$ cat src/rtl/dice_pkg.sv
// Shared types and constants for the two-player dice turn controller.
package dice_pkg;

    typedef enum logic [2:0] {
        IDLE   = 3'd0,
        ROLL   = 3'd1,
        SETTLE = 3'd2,
        SCORE  = 3'd3,
        WIN    = 3'd4
    } dice_state_e;

    localparam int DICE_MIN = 1;
    localparam int DICE_MAX = 6;
    localparam int DICE_W   = 3;

    // The roller can glitch to 0 or 7 while settling; treat those as the lowest face.
    function automatic logic [DICE_W-1:0] legal_face(input logic [DICE_W-1:0] v);
        return ((v == '0) || (v == '1)) ? DICE_W'(DICE_MIN) : v;
    endfunction

endpackage

$ cat src/rtl/dice_game_ctrl_btn_sync_edge.sv
// Two-flop synchronizer for a raw button plus rising-edge detect on the synchronized level.
module btn_sync_edge (
    input  logic clk,
    input  logic rst_n,
    input  logic btn,
    output logic level,
    output logic press
);

    logic [2:0] sync_q;

    always_ff @(posedge clk or negedge rst_n) begin
        if (!rst_n) begin
            sync_q <= '0;
        end else begin
            sync_q <= {sync_q[1:0], btn};
        end
    end

    // sync_q[1] is the first metastability-safe stage; sync_q[2] is its previous value.
    assign level = sync_q[1];
    assign press = sync_q[1] & ~sync_q[2];

endmodule

$ cat src/rtl/dice_game_ctrl.sv
// Turn controller for the shared dice roller: spins while the turn holder holds their
// button, waits a settle period after release, scores the face and detects a winner.
module dice_game_ctrl
    import dice_pkg::*;
#(
    parameter int TICK_DIV     = 50000,
    parameter int SETTLE_TICKS = 8,
    parameter int WIN_SCORE    = 20,
    parameter int SCORE_W      = 6
) (
    input  logic               clk,
    input  logic               rst_n,
    input  logic               btn0,
    input  logic               btn1,
    input  logic               new_game,
    input  logic [DICE_W-1:0]  dice_val,
    output logic               roll_en,
    output logic               turn,
    output logic [SCORE_W-1:0] score0,
    output logic [SCORE_W-1:0] score1,
    output logic [DICE_W-1:0]  last_roll,
    output logic               result_valid,
    output logic               winner_valid,
    output logic               winner
);

    localparam int PW = (TICK_DIV > 1) ? $clog2(TICK_DIV) : 1;
    localparam int SW = (SETTLE_TICKS > 1) ? $clog2(SETTLE_TICKS + 1) : 1;

    dice_state_e       state;
    logic [PW-1:0]     pre_cnt;
    logic [SW-1:0]     settle_cnt;
    logic              tick;
    logic              level0, press0, level1, press1;
    logic              press_cur, held_cur;
    logic [DICE_W-1:0] face;
    logic [SCORE_W:0]  sum;
    logic [SCORE_W-1:0] new_score;

    btn_sync_edge u_sync0 (
        .clk   (clk),
        .rst_n (rst_n),
        .btn   (btn0),
        .level (level0),
        .press (press0)
    );

    btn_sync_edge u_sync1 (
        .clk   (clk),
        .rst_n (rst_n),
        .btn   (btn1),
        .level (level1),
        .press (press1)
    );

    // Free-running settle timebase; new_game deliberately leaves it alone.
    always_ff @(posedge clk or negedge rst_n) begin
        if (!rst_n) begin
            pre_cnt <= '0;
        end else if (pre_cnt == PW'(TICK_DIV - 1)) begin
            pre_cnt <= '0;
        end else begin
            pre_cnt <= pre_cnt + 1'b1;
        end
    end

    assign tick = (pre_cnt == PW'(TICK_DIV - 1));

    always_comb begin
        press_cur = turn ? press1 : press0;
        held_cur  = turn ? level1 : level0;
        face      = legal_face(dice_val);
        sum       = {1'b0, (turn ? score1 : score0)} + {{(SCORE_W + 1 - DICE_W){1'b0}}, face};
        new_score = sum[SCORE_W] ? '1 : sum[SCORE_W-1:0];
    end

    always_ff @(posedge clk or negedge rst_n) begin
        if (!rst_n) begin
            state        <= IDLE;
            settle_cnt   <= '0;
            roll_en      <= 1'b0;
            turn         <= 1'b0;
            score0       <= '0;
            score1       <= '0;
            last_roll    <= '0;
            result_valid <= 1'b0;
            winner_valid <= 1'b0;
            winner       <= 1'b0;
        end else if (new_game) begin
            state        <= IDLE;
            settle_cnt   <= '0;
            roll_en      <= 1'b0;
            turn         <= 1'b0;
            score0       <= '0;
            score1       <= '0;
            last_roll    <= '0;
            result_valid <= 1'b0;
            winner_valid <= 1'b0;
            winner       <= 1'b0;
        end else begin
            result_valid <= 1'b0;
            case (state)
                IDLE: begin
                    if (press_cur) begin
                        state   <= ROLL;
                        roll_en <= 1'b1;
                    end
                end
                ROLL: begin
                    if (!held_cur) begin
                        state      <= SETTLE;
                        roll_en    <= 1'b0;
                        settle_cnt <= '0;
                    end
                end
                SETTLE: begin
                    if (settle_cnt == SW'(SETTLE_TICKS)) begin
                        state <= SCORE;
                    end else if (tick) begin
                        settle_cnt <= settle_cnt + 1'b1;
                    end
                end
                SCORE: begin
                    last_roll    <= face;
                    result_valid <= 1'b1;
                    if (turn) begin
                        score1 <= new_score;
                    end else begin
                        score0 <= new_score;
                    end
                    if (new_score >= SCORE_W'(WIN_SCORE)) begin
                        state        <= WIN;
                        winner_valid <= 1'b1;
                        winner       <= turn;
                    end else begin
                        state <= IDLE;
                        turn  <= ~turn;
                    end
                end
                WIN: begin
                    roll_en <= 1'b0;
                end
                default: begin
                    state   <= IDLE;
                    roll_en <= 1'b0;
                end
            endcase
        end
    end

endmodule

$ cat config.mk
export PLATFORM = ihp-sg13g2
export DESIGN_NAME = dice_game_ctrl
export DESIGN_NICKNAME = d
export VERILOG_FILES = /design/src/rtl/dice_pkg.sv /design/src/rtl/dice_game_ctrl_btn_sync_edge.sv /design/src/rtl/dice_game_ctrl.sv
export SDC_FILE = /design/constraint.sdc
export NUM_CORES = 1
export LEC_CHECK = 0
export BUFFER_PORTS_ARGS = -buffer_cell sg13g2_buf_2
export CORE_MARGIN = 17
export CORE_UTILIZATION = 56
export CTS_CLUSTER_DIAMETER = 30
export DETAILED_ROUTE_END_ITERATION = 6
export PLACE_DENSITY_LB_ADDON = 0.08
export SYNTH_ARGS = -nofsm -noshare
export SYNTH_HDL_FRONTEND = slang
export SYNTH_SLANG_ARGS = --single-unit
$ cat constraint.sdc
create_clock -name clk -period 3 [get_ports clk]
set_input_delay 0.3 -clock clk [delete_from_list [all_inputs] [get_ports clk]]
set_output_delay 0.3 -clock clk [all_outputs]
set_load 0.05 [all_outputs]
==> results of run 1 <==
flip-flops by register name, summed over array words and instances, names as in the netlist, 3 cells and up:
register / count
last_roll: 3
pre_cnt: 16
score0: 6
score1: 6
settle_cnt: 4
state: 3
u_sync0.sync_q: 3
u_sync1.sync_q: 3
final cells by class:
cell class                 count  area (µm²)  area share
clock buffer                   9         131      0.0253
clock inverter                 7        38.1     0.00738
inverter                      13        72.6      0.0140
multi-input combinational    218        2160       0.419
sequential                    49        2400       0.465
timing repair buffer          43         361      0.0699
critical path, stage by stage, from the launching register on:
cell      delay, ns
dfrbpq_1       0.29
mux2_1         0.22
buf_1          0.14
nor2_1         0.08
o21ai_1        0.07
a221oi_1       0.17
xnor2_1        0.18
o21ai_1        0.14
mux2_1         0.18
through the flow:
step | instances | util | hold slack, ns | power [W] | area, µm²
2_1_floorplan | 291 | - | 0.184 | 0.00100 | 4770
3_3_place_gp | 323 | 0.627 | 0.190 | 0.00103 | 5000
3_5_place_dp | 323 | 0.627 | 0.190 | 0.00103 | 5000
4_1_cts | 339 | 0.648 | 0.148 | 0.00129 | 5170
5_1_grt | 339 | 0.648 | 0.132 | 0.00133 | 5170
6_report | 339 | 0.648 | 0.155 | 0.00128 | 5170
layer usage:
metal,share of wire,wire length (µm),vias to the layer above,track usage
Metal2,0.50,3920,947,0.177
Metal3,0.48,3730,29,0.118
Metal4,0.021,161,0,0
Metal1,-,-,1123,-
Metal5,0,0,-,0
synth_stat cells, types with 7 or more instances:
library cell / instances / area (µm²)
a21oi_1: 24 / 218
a21o_1: 7 / 88.9
nand2_1: 30 / 218
nor2_1: 35 / 254
nor2b_1: 12 / 109
xnor2_1: 10 / 145
inv_1: 12 / 65.3
buf_1: 9 / 65.3
nand3_1: 8 / 72.6
and2_1: 12 / 109
xor2_1: 8 / 116
nor3_1: 8 / 72.6
mux2_1: 10 / 181
dfrbpq_1: 49 / 2400
o21ai_1: 22 / 200
worst paths after layout:
check | depth (start not counted) | end | start | slack (ns)
setup / recovery | 8 | turn | turn | 1.42
hold / removal | 1 | u_sync1.sync_q[0] | btn1 | 0.16
setup reg to reg | 8 | turn | turn | 1.42
hold reg to reg | 0 | u_sync0.sync_q[1] | u_sync0.sync_q[0] | 0.20
max in group asynchronous | 4 | score1[3] | rst_n | 2.03
min in group asynchronous | 1 | pre_cnt[3] | rst_n | 0.26
power groups by stage:
| stage | clock network, W | logic, W | registers (W) |
|---|---|---|---|
| 6_report | 0.000263 | 0.000116 | 0.000905 |
| 5_1_grt | 0.000298 | 0.000127 | 0.000906 |
| 3_3_place_gp | 0 | 0.000114 | 0.000917 |
| 3_5_place_dp | 0 | 0.000116 | 0.000917 |
| 4_1_cts | 0.000270 | 0.000116 | 0.000905 |
| 2_1_floorplan | 0 | 0.0000767 | 0.000927 |
cell families (layout without fill, tap and decap cells):
| group | after synthesis | after routing | synth area share |
|---|---|---|---|
| multiplexers | 11 | 11 | 0.0422 |
| XOR/XNOR | 18 | 18 | 0.0548 |
| AND/OR/NAND/NOR | 127 | 127 | 0.226 |
| buffers and inverters | 24 | 72 | 0.0434 |
| flip-flops | 49 | 49 | 0.503 |
| AO/OA/AOI/OAI | 62 | 62 | 0.130 |
==> metrics.md, run 1 <==
| Metric | Value |
|---|---|
| Outcome | completed |
| Tightest Pin Transition | about 0.38 ns |
| Hold crit path type | primary input to flop |
| Part of the cycle the worst path needs | 0.525 |
| Hold_buf cts | 0 |
| # diodes | 0 |
| Global-route wire length before repair | ~13000 µm |
| Largest net degree at the start of global routing | 9 |
| Largest fanout on the critical path | 8 |
| CTS Sinks | 49 |
| Initial Util | 0.598 |
| IO Count | 28 |
| Worst-path clk slew | 0.05 ns |
| Setup slack after placement | 1.44 ns |
| Yosys cell types | 29 |
| Syn Nets | between 200 and 300 |
| Post-CTS setup buffer count | 0 |
| Final worst slack | roughly 1.4 ns |
| Core Region | 7970 µm² |
| Switching Share | 0.176 |
| Sequential fraction of the synthesis area | 0.503 |
| Port bufs | 27 |
| Tapcell count | 0 |
| CTS tree | done |
| WP data arrival | approximately 1.7 ns |
| Worst-Skew Late Latency | ~0.23 ns |
| CP endpoint kind | flop |
| CTS Buf Count | 9 |
| Psw | between 0.0002 and 0.00025 W |
| Routed Antenna Nets | 0 |
| Synth Flop Type | dfrbpq_1 |
| Die area | around 16000 µm² |
| Leak | between 200 and 250 nW |
| Slew margin rel. | 0.849 |
| Gpl congestion | about 0.47 |
| Syn_area_per_cell | ~16 µm² |
| Post_cts resized | 0 |
| Vias in the first global route | roughly 2.1k |
| CTS HTree Levels | 3 |
| Final setup violation count | 0 |
| Number of antenna violations at the first check in global routing | 0 |
| Shortest period the worst path allows | 1.58 ns |
| Final setup TNS | 0 ns |
| Power Internal | approximately 0.0011 W |
| Overflow after GRT | 0 |
| Longest Clk Path Bufs | 2 |
| Via Count | 2099 |
| Max IR drop VDD | approximately 3 mV |
| Clock root cell | buf_4 |
| RSZ-0062 raised after global routing | false |
| Final nets | around 340 |
| P per Cell Area | roughly 250 nW/µm² |
| Max_cap viols | 0 |
| Initial DRC count | a little over 80 |
| Most common cell after layout, fill and taps aside | dfrbpq_1 |
| Final WL | slightly below 8000 µm |
| Final Slew Violations | 0 |
| FF+latch count, synth | between 40 and 50 |
| Pre-antenna DRT Iters | 4 |
| CP Launch Type | flop |
| Die span in y | 126 µm |
| Clock power frac | 0.205 |
| Max-fanout violation count | 0 |
| Hpwl dp | 5990 µm |
| Routed WL per cell | between 20 and 25 µm |
| FP Rows | 23 |
| Comb pwr share | 0.090 |
| Setup Skew | 0.00615 ns |
| Most frequent cells in the layout | dfrbpq_1, nor2_1, nand2_1, buf_2, a21oi_1 |
| Max frequency | between 0.6 and 0.7 GHz |
| Die X-Extent | between 100 and 150 µm |
| GRT Resource Usage Total | 0.0718 |
| Flop pwr share | 0.705 |
| Share of cells above drive strength 1 | 0.118 |
| Post-Syn Instances | 291 |
| Remaining design rule violation count | 0 |
| Area delta synth->final | 8.29% |
| Fill count | 401 |
| Via density | 6.19 |
| Final-report hold violation count | 0 |
| Synth Warn # | 1 |
| Critical path class | flop to flop |
| Post-Syn Area | 4770 µm² |
| Data required, critical path | 3.12 ns |
(Power assumes the default switching activity.)
==> run 2: changes to the inputs <==
==> constraint.sdc (replaced) <==
create_clock -name clk -period 1.5 [get_ports clk]
set_input_delay 0.15 -clock clk [delete_from_list [all_inputs] [get_ports clk]]
set_output_delay 0.15 -clock clk [all_outputs]
set_load 0.05 [all_outputs]
==> run 2 against run 1 <==
Worst setup slack lost 1.4 ns. Sequential share of layout area shrank 1.1 points. Wire length shrank 2.2%. Global-route usage shrank 0.17 points. Via count grew 0.14%. Clock skew grew 0.0015 ns. Cell area grew 2.6%. Critical path type unchanged. Critical endpoint unchanged. Highest routed layer unchanged.
==> metrics.md, run 2 (synthesis results as in run 1) <==
| Metric | Value |
|---|---|
| Outcome | completed |
| Largest registers | pre_cnt x16, score0 x6, score1 x6 |
| # diodes | 0 |
| Largest net degree at the start of global routing | 9 |
| Worst-Skew Late Latency | roughly 0.23 ns |
| CTS Sinks | between 40 and 50 |
| Slew margin rel. | 0.885 |
| Initial Util | 0.598 |
| Shortest period the worst path allows | between 1 and 1.5 ns |
| Pre-antenna DRT Iters | 4 |
| Number of antenna violations at the first check in global routing | 0 |
| Port bufs | 27 |
| Critical path class | flop to flop |
| Worst r2r src | turn |
| Worst-path clk slew | around 0.050 ns |
| Biggest register | pre_cnt |
| Fin util | 0.665 |
| Longest Clk Path Bufs | 2 |
| Tapcell count | 0 |
| Max_cap viols | 0 |
| Remaining design rule violation count | 0 |
| Crit path largest cell delay | 0.25 ns |
| P per Cell Area | 487 nW/µm² |
| Fill count | between 400 and 500 |
| Final-report hold violation count | 0 |
| Setup Skew | 0.00764 ns |
| Data required, critical path | between 1.5 and 2 ns |
| Via density | 6.04 |
| Routed WL per cell | roughly 22 µm |
| Most frequent cells in the layout | dfrbpq_1, nor2_1, nand2_1, buf_2, o21ai_1 |
| Largest fanout on the critical path | 8 |
| Routed Antenna Nets | 0 |
| CTS HTree Levels | 3 |
| Vias in the first global route | 2185 |
| Final Slew Violations | 0 |
| CP endpoint kind | flop |
| Total power | around 0.0026 W |
| CTS Buf Count | 9 |
| Max-fanout violation count | 0 |
| Final nets | 351 |
| CP Launch Type | flop |
| Max frequency | 0.696 GHz |
| GRT Resource Usage Total | 0.0701 |
| Hold crit path type | primary input to asynchronous set/reset pin |
| Via Count | 2102 |
| Global-route wire length before repair | around 13000 µm |
| Initial DRC count | between 70 and 80 |
| Part of the cycle the worst path needs | 0.958 |
| Largest register FFs | 16 |
| Final WL | 7640 µm |
| Slowest cell on the critical path | mux2_2 |
| RR Endpoint | turn |
| Share of cells above drive strength 1 | 0.144 |
| RSZ-0062 raised after global routing | true |
| Clock root cell | buf_4 |
| FP Rows | 23 |
| CTS tree | done |
| Gpl congestion | roughly 0.48 |
| Hpwl dp | 5920 µm |
| Leak | ~190 nW |
| Die area | 15900 µm² |
| Worst Reg-to-Reg Cells | 8 |
| Tightest Pin Transition | a little under 0.3 ns |
| Core Region | about 8000 µm² |
| Area delta synth->final | 11.1% |
| IO Count | 28 |
| Max IR drop VDD | 4.60 mV |
| WP data arrival | 1.55 ns |
| R2R Setup Slk | about 0.063 ns |
| Crit-path cells | mux2_2 > nand2_2 > o21ai_1 > a221oi_1 > xnor2_1 > buf_8 > o21ai_1 > mux2_1 |
| Overflow after GRT | 0 |
| Most common cell after layout, fill and taps aside | dfrbpq_1 |
| Final setup violation count | 0 |
| Die span in y | 126 µm |
| Most used cell, CP | o21ai_1 |
| Die X-Extent | approximately 130 µm |
run 2: changes by cell type in the layout (fill, tap and decap cells not counted), sizes merged:
cell	change
buf	+7
dlygate4sd3	+2
run 2: final cells by class:
cell class / count / area (µm²) / area share
Clock buffer: 9 / 131 / 0.0247
Inverter: 13 / 72.6 / 0.0137
Timing Repair Buffer: 52 / 466 / 0.0880
Sequential cell: 49 / 2400 / 0.453
Multi-Input combinational cell: 218 / 2190 / 0.413
Clock inverter: 7 / 38.1 / 0.00719
run 2: worst max-delay path: cells and delay by family (launching register included):
family	cells	cell delay (ns)
AOI/OAI and AO/OA	3	0.36
xor gates and xnor gates	1	0.14
buffers and inverters	1	0.11
DFF	1	0.22
muxes	2	0.43
and+or+nand+nor	1	0.07
run 2: stage by stage:
stage / setup TNS (ns) / std cells / worst slack [ns] / hold slack (ns) / cell area [µm²]
finish: 0 / 348 / 0.0625 / 0.132 / 5300
global route: -0.0324 / 348 / -0.0169 / 0.122 / 5300
global placement: 0 / 328 / 0.0864 / 0.185 / 5030
CTS: 0 / 345 / 0.0507 / 0.00138 / 5220
floorplan: 0 / 291 / 0.0229 / 0.182 / 4770
detailed placement: 0 / 328 / 0.0704 / 0.185 / 5030
run 2: power breakdown:
| part | internal, W | switching, W | total, W |
|---|---|---|---|
| clock | 0.000235 | 0.000290 | 0.000525 |
| combinational | 0.000102 | 0.000146 | 0.000248 |
| sequential | 0.00179 | 0.0000182 | 0.00181 |
| total | 0.00213 | 0.000454 | 0.00258 |
run 2: metal layers:
layer	wire, µm	up-vias	track usage
Metal1	-	1142	-
Metal2	3690	919	0.160
Metal3	3800	41	0.124
Metal4	144	0	0
Metal5	0	-	0
run 2: how the worst max path moves through the flow:
stage,slack (ns),to,start,depth (start not counted)
floorplan,0.02,turn,turn,9
global placement,0.09,score0[0],turn,8
detailed placement,0.07,score0[1],turn,8
CTS,0.05,score0[1],turn,8
global route,-0.02,settle_cnt[1],turn,9
finish,0.06,turn,turn,8
run 2: timing repair:
action	4_1_cts	5_1_grt
setup buffers	0	2
hold endpoints to repair	1	1
hold buffers	1	1
resized for setup	0	7
setup endpoints to repair	0	15
==> run 3: changes to the inputs <==
==> constraint.sdc (replaced) <==
create_clock -name clk -period 1.8 [get_ports clk]
set_input_delay 0.18 -clock clk [delete_from_list [all_inputs] [get_ports clk]]
set_output_delay 0.18 -clock clk [all_outputs]
set_load 0.05 [all_outputs]
==> run 3 against run 2 <==
Clock skew increased by 0.0023 ns. Worst hold slack lost 0.098 ns. Largest power group unchanged. Sequential cell count stayed put. Sequential power shrank 17%. Worst setup slack better by 0.17 ns.
==> metrics.md, run 3 (synthesis results as in run 1) <==
| Metric | Value |
|---|---|
| CTS Sinks | between 40 and 50 |
| Longest Clk Path Bufs | 2 |
| Worst Reg-to-Reg Cells | 9 |
| Part of the cycle the worst path needs | 0.870 |
| Via Count | 2104 |
| Vias in the first global route | roughly 2.2k |
| Most common cell after layout, fill and taps aside | dfrbpq_1 |
| Pre-antenna DRT Iters | 4 |
| Slew margin rel. | 0.858 |
| Final WL | between 7000 and 8000 µm |
| WHS Path Cells | 1 |
| Critical path class | flop to flop |
| Critical path depth | 9 |
| IO Count | 28 |
| Max frequency | ~0.64 GHz |
| RSZ-0062 raised after global routing | false |
| Post-CTS setup buffer count | 0 |
| GRT Resource Usage Total | 0.0731 |
| CTS Buf Count | 9 |
| Final Slew Violations | 0 |
| Die X-Extent | ~130 µm |
| Biggest register | pre_cnt |
| Core Region | 7970 µm² |
| Max IR drop VDD | 2.76 mV |
| Area delta synth->final | 8.60% |
| Switching Share | 0.175 |
| CP bufs+invs | 2 |
| Final nets | 344 |
| Tapcell count | 0 |
| Total power | 0.00214 W |
| CTS tree | done |
| Worst-Skew Late Latency | 0.24 ns |
| Routed Antenna Nets | 0 |
| Outcome | completed |
| Largest net degree at the start of global routing | 9 |
| Final-report hold violation count | 0 |
| Final hold slack | 0.0335 ns |
| Fin util | 0.650 |
| FP Rows | 23 |
| Largest registers | pre_cnt x16, score0 x6, score1 x6 |
| Number of antenna violations at the first check in global routing | 0 |
| Data required, critical path | ~1.9 ns |
| Port bufs | 27 |
| CP Launch Type | flop |
| Initial DRC count | between 100 and 150 |
| Gpl congestion | between 0.4 and 0.5 |
| Largest fanout on the critical path | 8 |
| Setup Skew | ~0.0099 ns |
| Worst-path clk slew | roughly 0.05 ns |
| Clock root cell | buf_4 |
| Largest register FFs | 16 |
| Hold_buf cts | 0 |
| WP data arrival | around 1.7 ns |
| Remaining design rule violation count | 0 |
| Power Internal | approximately 0.0018 W |
| Initial Util | 0.598 |
| Max_cap viols | 0 |
| Hpwl dp | 5940 µm |
| Crit-path cells | buf_1 > buf_1 > mux2_1 > nor2_1 > a21oi_1 > a21oi_1 > a22oi_1 > o21ai_1 > mux2_1 |
| Tightest Pin Transition | 0.357 ns |
| Max-fanout violation count | 0 |
| Share of cells above drive strength 1 | 0.117 |
| # diodes | 0 |
| Shortest period the worst path allows | ~1.6 ns |
| Die area | between 15000 and 20000 µm² |
| Post_cts resized | 0 |
| Slowest cell on the critical path | dfrbpq_1 |
| Routed WL per cell | approximately 23 µm |
| Clock power frac | 0.203 |
| Die span in y | approximately 130 µm |
| Hold crit path type | primary input to flop |
| Final setup violation count | 0 |
| Via density | just over 6 |
| Comb pwr share | 0.092 |
| Flop pwr share | 0.705 |
| CP endpoint kind | flop |
| Delay-heaviest family, CP | compound AO/OA/AOI/OAI gates |
| Psw | 0.000374 W |
| CTS HTree Levels | 3 |
| Leak | roughly 200 nW |
| Most frequent cells in the layout | dfrbpq_1, nor2_1, nand2_1, buf_2, a21oi_1 |
| R2R Setup Slk | around 0.23 ns |
| Crit path largest cell delay | around 0.24 ns |
| Final setup TNS | 0 ns |
| P per Cell Area | between 400 and 500 nW/µm² |
| Global-route wire length before repair | 13000 µm |
| Overflow after GRT | 0 |
==> run 3: cell count changes in the layout (fill, tap and decap cells not counted), sizes merged <==
cell / delta
buf: -5
dlygate4sd3: -2
==> run 3: power by group through the flow <==
stage | Combinational, W | Clock, W | Sequential, W
floorplan | 0.000128 | 0 | 0.00154
global placement | 0.000193 | 0 | 0.00153
detailed placement | 0.000195 | 0 | 0.00153
CTS | 0.000197 | 0.000449 | 0.00151
global route | 0.000216 | 0.000489 | 0.00151
finish | 0.000197 | 0.000435 | 0.00151
==> run 3: worst paths after layout <==
kind                                   start                end
max in group asynchronous              rst_n           state[1]
min in group asynchronous              rst_n         pre_cnt[1]
setup reg to reg                        turn               turn
setup / recovery                        turn               turn
hold reg to reg            u_sync0.sync_q[0]  u_sync0.sync_q[1]
hold / removal                          btn0  u_sync0.sync_q[0]
==> run 3: per-layer routing <==
| layer | up-vias | wire length, µm | global-route usage |
|---|---|---|---|
| Metal1 | 1130 | - | - |
| Metal2 | 942 | 3850 | 0.176 |
| Metal3 | 32 | 3780 | 0.123 |
| Metal4 | 0 | 118 | 0 |
| Metal5 | - | 0 | 0 |
==> run 3: area by class of cell <==
type                            instances  area, µm²
Fill cell                             409       2790
Sequential cell                        49       2400
Multi-Input combinational cell        218       2160
Timing Repair Buffer                   45        376
Clock buffer                            9        131
Inverter                               13       72.6
Clock inverter                          7       38.1
==> run 3: stage by stage <==
stage / setup WS (ns) / instance area (µm²) / std cells
3_3_place_gp: 0.349 / 5010 / 325
3_5_place_dp: 0.290 / 5010 / 325
5_1_grt: 0.154 / 5180 / 341
2_1_floorplan: 0.211 / 4770 / 291
4_1_cts: 0.253 / 5180 / 341
6_report: 0.233 / 5180 / 341
